### src/rtl/updown_seq_monitor_if.sv
// Count-bus interface between a bouncing up/down counter (master) and its
// sequence monitor (slave): sampled count plus the monitor's status outputs.
interface updown_seq_monitor_if #(
   parameter int WIDTH  = 3,
   parameter int TURN_W = 8,
   parameter int ERR_W  = 8
);
   logic              sample_valid;
   logic [WIDTH-1:0]  count_in;
   logic              locked;
   logic              dir_up;
   logic              turn_pulse;
   logic              seq_error;
   logic [TURN_W-1:0] turn_count;
   logic [ERR_W-1:0]  err_count;

   modport master (
      output sample_valid, count_in,
      input  locked, dir_up, turn_pulse, seq_error, turn_count, err_count
   );

   modport slave (
      input  sample_valid, count_in,
      output locked, dir_up, turn_pulse, seq_error, turn_count, err_count
   );
endinterface

### src/rtl/updown_seq_monitor.sv
// Receive-side checker for a bouncing 0..MAX..0 up/down counter bus.
// Optional macro UDMON_STICKY_ERR_EN: seq_error latches until clear instead of pulsing.
module updown_seq_monitor #(
   parameter int WIDTH  = 3,
   parameter int TURN_W = 8,
   parameter int ERR_W  = 8
) (
   input  logic                 clock,
   input  logic                 clear,
   updown_seq_monitor_if.slave  bus
);
   localparam logic [WIDTH-1:0] MAX = '1;
   localparam logic [WIDTH-1:0] ONE = WIDTH'(1);

   typedef enum logic [1:0] {IDLE, ACQ, TRACK} state_t;

   state_t            state, state_n;
   logic [WIDTH-1:0]  prev, prev_n;
   logic              locked, locked_n;
   logic              dir_up, dir_n;
   logic              turn_pulse, turn_pulse_n;
   logic              seq_error, seq_error_n;
   logic [TURN_W-1:0] turn_count, turn_n;
   logic [ERR_W-1:0]  err_count, err_n;

   logic [WIDTH-1:0]  prev_inc, prev_dec, expect_val;
   logic              expect_rev;
   logic              step_err;

   function automatic logic [TURN_W-1:0] sat_turn(input logic [TURN_W-1:0] v);
      return (v == '1) ? v : v + TURN_W'(1);
   endfunction

   function automatic logic [ERR_W-1:0] sat_err(input logic [ERR_W-1:0] v);
      return (v == '1) ? v : v + ERR_W'(1);
   endfunction

   assign prev_inc = prev + ONE;
   assign prev_dec = prev - ONE;

   // Next legal value while tracking; endpoints force a reversal, never a wrap.
   always_comb begin
      expect_val = prev_inc;
      expect_rev = 1'b0;
      if (dir_up) begin
         if (prev == MAX) begin
            expect_val = prev_dec;
            expect_rev = 1'b1;
         end
      end else if (prev == '0) begin
         expect_val = ONE;
         expect_rev = 1'b1;
      end else begin
         expect_val = prev_dec;
      end
   end

   always_comb begin
      state_n      = state;
      prev_n       = prev;
      locked_n     = locked;
      dir_n        = dir_up;
      turn_pulse_n = 1'b0;
      turn_n       = turn_count;
      err_n        = err_count;
      step_err     = 1'b0;
`ifdef UDMON_STICKY_ERR_EN
      seq_error_n  = seq_error;
`else
      seq_error_n  = 1'b0;
`endif
      if (bus.sample_valid) begin
         case (state)
            IDLE: begin
               prev_n  = bus.count_in;
               state_n = ACQ;
            end
            ACQ: begin
               prev_n = bus.count_in;
               if (bus.count_in != prev) begin
                  if (prev != MAX && bus.count_in == prev_inc) begin
                     dir_n    = 1'b1;
                     locked_n = 1'b1;
                     state_n  = TRACK;
                  end else if (prev != '0 && bus.count_in == prev_dec) begin
                     dir_n    = 1'b0;
                     locked_n = 1'b1;
                     state_n  = TRACK;
                  end else begin
                     step_err = 1'b1;
                  end
               end
            end
            TRACK: begin
               // Equal value means the upstream counter was stalled.
               if (bus.count_in != prev) begin
                  prev_n = bus.count_in;
                  if (bus.count_in == expect_val) begin
                     if (expect_rev) begin
                        dir_n        = ~dir_up;
                        turn_pulse_n = 1'b1;
                        turn_n       = sat_turn(turn_count);
                     end
                  end else begin
                     step_err = 1'b1;
                     locked_n = 1'b0;
                     state_n  = ACQ;
                  end
               end
            end
            default: state_n = IDLE;
         endcase
      end
      if (step_err) begin
         seq_error_n = 1'b1;
         err_n       = sat_err(err_count);
      end
   end

   always_ff @(posedge clock) begin
      if (clear) begin
         state      <= IDLE;
         prev       <= '0;
         locked     <= 1'b0;
         dir_up     <= 1'b1;
         turn_pulse <= 1'b0;
         seq_error  <= 1'b0;
         turn_count <= '0;
         err_count  <= '0;
      end else begin
         state      <= state_n;
         prev       <= prev_n;
         locked     <= locked_n;
         dir_up     <= dir_n;
         turn_pulse <= turn_pulse_n;
         seq_error  <= seq_error_n;
         turn_count <= turn_n;
         err_count  <= err_n;
      end
   end

   assign bus.locked     = locked;
   assign bus.dir_up     = dir_up;
   assign bus.turn_pulse = turn_pulse;
   assign bus.seq_error  = seq_error;
   assign bus.turn_count = turn_count;
   assign bus.err_count  = err_count;
endmodule
### src/flat_wrapper.sv
// flat-port wrapper written by rule: the top's interface ports become plain ports
module updown_seq_monitor_flat 
#(
   parameter int WIDTH  = 3,
   parameter int TURN_W = 8,
   parameter int ERR_W  = 8
)
  (clock, clear, bus_sample_valid, bus_count_in, bus_locked, bus_dir_up, bus_turn_pulse, bus_seq_error, bus_turn_count, bus_err_count);
  updown_seq_monitor_if #(.WIDTH(WIDTH), .TURN_W(TURN_W), .ERR_W(ERR_W)) bus_i ();
  input  logic clock;
  input  logic clear;
  input wire logic [$bits(bus_i.sample_valid)-1:0] bus_sample_valid;
  input wire logic [$bits(bus_i.count_in)-1:0] bus_count_in;
  output wire logic [$bits(bus_i.locked)-1:0] bus_locked;
  output wire logic [$bits(bus_i.dir_up)-1:0] bus_dir_up;
  output wire logic [$bits(bus_i.turn_pulse)-1:0] bus_turn_pulse;
  output wire logic [$bits(bus_i.seq_error)-1:0] bus_seq_error;
  output wire logic [$bits(bus_i.turn_count)-1:0] bus_turn_count;
  output wire logic [$bits(bus_i.err_count)-1:0] bus_err_count;
  assign bus_i.sample_valid = bus_sample_valid;
  assign bus_i.count_in = bus_count_in;
  assign bus_locked = bus_i.locked;
  assign bus_dir_up = bus_i.dir_up;
  assign bus_turn_pulse = bus_i.turn_pulse;
  assign bus_seq_error = bus_i.seq_error;
  assign bus_turn_count = bus_i.turn_count;
  assign bus_err_count = bus_i.err_count;
  updown_seq_monitor #(.WIDTH(WIDTH), .TURN_W(TURN_W), .ERR_W(ERR_W)) u_core (.clock(clock), .clear(clear), .bus(bus_i));
endmodule
### config.mk
export PLATFORM = ihp-sg13g2
export DESIGN_NAME = updown_seq_monitor_flat
export DESIGN_NICKNAME = d
export VERILOG_FILES = /design/src/rtl/updown_seq_monitor_if.sv /design/src/rtl/updown_seq_monitor.sv /design/src/flat_wrapper.sv
export SDC_FILE = /design/constraint.sdc
export NUM_CORES = 1
export LEC_CHECK = 0
export BUFFER_PORTS_ARGS = -buffer_cell sg13g2_buf_2
export CORE_UTILIZATION = 30
export CTS_CLUSTER_SIZE = 8
export DETAILED_ROUTE_END_ITERATION = 6
export PLACE_DENSITY = 0.52
export SYNTH_ARGS = -nofsm -noshare
export SYNTH_HDL_FRONTEND = slang
export SYNTH_SLANG_ARGS = --single-unit
### constraint.sdc
create_clock -name clock -period 2.3 [get_ports clock]
set_input_delay 0 -clock clock [delete_from_list [all_inputs] [get_ports clock]]
set_output_delay 0 -clock clock [all_outputs]
set_load 0.02 [all_outputs]
# After elaboration in Yosys (flattened, before gate mapping)
# Cells that the tools add are included.
[classes]
n_addsub = 4
eq_ne = 16
muxes = 36
n_bitwise = 7
n_reduce_logical = 15
[op_table]
columns = ["operator", "count"]
rows = [
  ["1-bit 2-to-1 mux", 22],
  ["8-bit by 1-bit adder with 8-bit output, second input constant", 2],
  ["8-bit equality test, second input constant", 2],
  ["3-bit 2-to-1 mux", 4],
  ["6-bit AND reduction", 2],
  ["2-bit 2-to-1 mux", 5],
  ["3-bit equality test", 3],
  ["2-bit by 1-bit inequality test with 1-bit output, second input constant", 4],
  ["1-bit NOT", 7],
  ["7-bit AND reduction", 1],
  ["1-bit case mux with 2 select lines", 3],
  ["2-bit case mux with 3 select lines", 1],
  ["3-bit case mux with 2 select lines", 1],
  ["5-bit AND reduction", 1],
  ["5-bit OR reduction", 1],
  ["2-bit nonzero test", 2],
  ["3-bit by 1-bit adder with 3-bit output, second input constant", 1],
  ["3-bit equality test, second input constant", 1],
  ["3-bit zero test", 1],
  ["3-bit by 1-bit inequality test with 1-bit output, second input constant", 1],
  ["3-bit inequality test", 1],
  ["3-bit inequality test, second input constant", 1],
  ["3-bit AND reduction", 1],
  ["3-bit nonzero test", 1],
  ["8 further kinds", 9],
]
[word_totals]
ff_bits = 25
input_bits = 6
out_inout_bits = 20

# Logic depth before layout (Yosys ltp)
[logic_depth]
ltp_word = 9
mapped_depth = 8
depth_no_buf = 7

# Least setup slack after synthesis
# Ideal clock, no wire load.
[synth_timing]
path_type = "register -> register"
from = "register u_core.dir_up (netlist: u_core.bus.dir_up)"
to = "register u_core.turn_count[3] (netlist: u_core.bus.turn_count[3])"
setup_time_ns = 0.118
arrival_time_ns = 1.438
required_time_ns = 2.182
path_slack_ns = 0.744
stages_incl_launch_ff = 9
path_cell_list = "dfrbpq_1 buf_8 o21ai_1 a21o_1 and3_1 or4_1 nor4_2 nand4_1 mux2_1"
[synth_via]
elab_chain_len = 3
word_cells_on_any_way = 4
[synth_lines]
columns = ["item", "line_no", "rtl"]
rows = [
  ["start, declared", "updown_seq_monitor.sv:20", "logic dir_up, dir_n;"],
  ["start signal, assigned", "updown_seq_monitor.sv:134", "dir_up <= dir_n;"],
  ["3-bit 2-to-1 mux", "updown_seq_monitor.sv:45", "if (dir_up) begin"],
  ["3-bit equality test", "updown_seq_monitor.sv:98", "if (bus.count_in == expect_val) begin"],
  ["6-bit AND reduction (no source line) *", "-", ""],
  ["end signal, assigned", "updown_seq_monitor.sv:137", "turn_count <= turn_n;"],
  ["end, declared", "updown_seq_monitor.sv:23", "logic [TURN_W-1:0] turn_count, turn_n;"],
]
# Every way passes the cells marked *; elsewhere a longest branch is shown, timed or not.
# A chain may end at the register's enable or synchronous reset.

# Final worst setup path
[layout_timing]
from = "register u_core.prev[1]"
to = "register u_core.turn_count[6] (netlist: u_core.bus.turn_count[6])"
[layout_via]
elab_chain_len = 5
word_cells_on_any_way = 13
[layout_lines]
columns = ["item", "line_no", "rtl"]
rows = [
  ["start, declared", "updown_seq_monitor.sv:18", "logic [WIDTH-1:0] prev, prev_n;"],
  ["start signal, assigned", "updown_seq_monitor.sv:132", "prev <= prev_n;"],
  ["3-bit by 1-bit subtractor with 3-bit output, or another cell as far along", "updown_seq_monitor.sv:39", "assign prev_dec = prev - ONE;"],
  ["3-bit 2-to-1 mux (on tied branches)", "updown_seq_monitor.sv:50, updown_seq_monitor.sv:46", ""],
  ["3-bit 2-to-1 mux", "updown_seq_monitor.sv:45", ""],
  ["3-bit equality test", "updown_seq_monitor.sv:98", ""],
  ["6-bit AND reduction (no source line) *", "-", ""],
]
# Marks and branches as above.

==> out/qor.txt <==
FMAX - 0.5287 GHz
Worst vdd ir - 1.727 mV
CP Max Fanout - 8
Metal2 wire length - 2.840 mm
Setup TNS - 0 ns
Lkg Pwr - 402.4 nW
Pwr Total - 880.4 uW
Pwr dens - 254.8 mW/mm2
Filler cells - 680
Routed length per placed instance - 20.63 um
Setup Skew - 0.001792 ns
I/O pin count - 26
Syn-to-layout area delta - 13.88%
Initial antenna violation count - 0
Antenna Cells - 0
WS Path Type - flop to flop
Critical Path Slowest Stage Cell - nor4_2
DR top layer - Metal4
Post-route clock period utilization - 0.8223
Clk slew on worst S/H paths - 0.05 ns
Register area - 0.001225 mm2
Num CTS Buffers - 5
CTS H-tree depth - 2
Vias - 1437
Final wirelength - 5.303 mm
Routability cong. - 0.4740
Clock sink count - 25
Std cell rows - 26
CTS tree - done
Min-Delay Path Class - input pin to flop
Cells after Synth - 198
Ys Warns - 1
Die height - 135.6 um
Hold Vio Cnt, Final - 0
Util after Layout - 0.3521
Tapcells - 0
Crit path launch type - flop
Max-slew headroom - 0.8413
Placed cells - 248
Fraction of layout cells with a size suffix above 1 - 0.1479
Critical-path cell list - buf_2, and2_2, a22oi_1, and3_1, or4_1, nor4_2, nand4_1, mux2_1
CP top delay family - simple AND/OR/NAND/NOR gates
Max-fanout violation count - 0
Die Wd - 135.6 um
Tmin final - 1.891 ns
WP data required - 2.38 ns
Area of the mapped netlist - 0.003034 mm2
Area of the multi-input gates - 0.001575 mm2
Detail Route Antenna Nets - 0
Worst Path Buf+Inv - 1
Count of cell types in the netlist - 36
First-pass GRT wire length - 8.431 mm
PostCTS Resize Cnt - 0
Metal3 WL post-DR - 2.325 mm
#FFs+latches synth - 25
Grt ovf - 0
Max_cap viols - 0
Initial DRC count - 113
DR WL Metal4 - 137 um
Starting density of the core - 0.3092
Tightest Pin Transition - 0.3980 ns
Slew Viols, Final - 0
Crit path DAT - 1.97 ns
CORE AREA - 0.009812 mm2
Number of global-route vias before repair - 1413
Final setup vio count - 0
Clock buffer depth - 2
1st-pass router iterations - 4
Pin count of the biggest net entering global routing - 9
Via/cell ratio - 5.591
CTS Root Cell - buf_4
Final nets - 262
Synthesized area per cell - 15.32 um2
Clk Latency, worst-skew pair - 0.19 ns
Final non-filler cell total - 257
Slowest stage delay, CP - 0.35 ns
Unrepaired setup endpoints after global routing - no
Status - complete, no violations
Residual DRC - 0
HPWL Detailed - 4.283 mm
Sequential area share after synthesis - 0.4037
Die area - 0.01838 mm2
Final hold slack - 0.03083 ns
Setup crit end kind - flop
GRT Overall Usage - 0.04035
IO buf count - 25
==> stage by stage <==
step                instance area, um2  worst slack [ns]
floorplan                         3208            0.7439
global placement                  3349            0.4350
detailed placement                3349            0.4096
CTS                               3455            0.3864
global route                      3455            0.2333
finish                            3455            0.4086
==> cell usage after synthesis (all sizes together) <==
cell / n / area share
nor2b: 15 / 0.045
a221oi: 1 / 0.0048
xor2: 1 / 0.0048
and4: 4 / 0.020
buf: 8 / 0.045
a21oi: 17 / 0.051
mux2: 10 / 0.060
nor2: 18 / 0.044
o21ai: 9 / 0.027
dlygate4sd1: 1 / 0.0048
or2: 4 / 0.013
and2: 4 / 0.013
dfrbpq: 25 / 0.40
nand2b: 4 / 0.014
nand2: 15 / 0.036
nand3: 8 / 0.024
a22oi: 4 / 0.014
xnor2: 4 / 0.019
tiehi: 1 / 0.0024
or4: 2 / 0.0096
and3: 4 / 0.017
nand3b: 5 / 0.021
nor3: 5 / 0.015
a21o: 6 / 0.025
nand4: 4 / 0.014
inv: 11 / 0.020
nor4: 7 / 0.029
dlygate4sd2: 1 / 0.0048
==> cell usage in the layout (no fill, tap or decap), types with 9 or more instances in the layout <==
| cell | n |
|---|---|
| nor2b_1 | 15 |
| buf_1 | 10 |
| nand2_1 | 15 |
| tiehi | 25 |
| inv_1 | 14 |
| a21oi_1 | 17 |
| mux2_1 | 10 |
| dfrbpq_1 | 25 |
| buf_2 | 26 |
| o21ai_1 | 9 |
| nor2_1 | 17 |
==> sequential cells by signal, indices dropped and copies added (netlist names) <==
name                   count
u_core.bus.locked          1
u_core.bus.dir_up          1
u_core.prev                3
u_core.bus.err_count       8
u_core.bus.turn_pulse      1
u_core.state               2
u_core.bus.turn_count      8
u_core.bus.seq_error       1
==> area by class of cell <==
cell class,instances,area share
Tie cell,25,0.05252
Clock inverter,3,0.004727
Multi-Input combinational cell,151,0.4559
Sequential cell,25,0.3545
Clock buffer,5,0.02101
Timing Repair Buffer,37,0.09401
Inverter,11,0.01733
==> metal layers <==
layer,track usage,up-vias
Metal1,-,799
Metal2,0.1014,605
Metal3,0.06412,33
Metal4,0,0
Metal5,0,-
==> final timing paths <==
path	start	to	slack, ns	cells after the start
max	u_core.prev[1]$_SDFFE_PP0P_	u_core.bus.turn_count[6]$_SDFFE_PP0P_	0.41	8
min	bus_count_in[0]	u_core.prev[0]$_SDFFE_PP0P_	0.03	3
max reg2reg	u_core.prev[1]$_SDFFE_PP0P_	u_core.bus.turn_count[6]$_SDFFE_PP0P_	0.41	8
min reg2reg	u_core.bus.turn_count[7]$_SDFFE_PP0P_	u_core.bus.turn_count[7]$_SDFFE_PP0P_	0.31	2
==> cells by family after synthesis <==
group,Yosys count,share of synthesized area
and+or+nand+nor,99,0.3134
other,1,0.002392
muxes,10,0.05981
AOI/OAI and AO/OA,37,0.1220
xor gates and xnor gates,5,0.02392
buffers and inverters,21,0.07476
DFF,25,0.4037
==> what timing repair did <==
action / 4_1_cts / 5_1_grt
endpoints found under the hold margin: 1 / 0
hold buffers: 1 / 0
setup buffers: 0 / 0
==> where the power goes <==
group          internal, mW  switching (mW)
Clock                0.0844          0.0996
Combinational        0.0355          0.0550
Sequential            0.597         0.00812
Total                 0.717           0.163
==> worst min-delay path, delay by kind of cell <==
family | cells | cell delay, ns
buffers and inverters | 1 | 0.09
and+or+nand+nor | 1 | 0.05
AOI/OAI and AO/OA | 1 | 0.05
(Power assumes the default switching activity.)
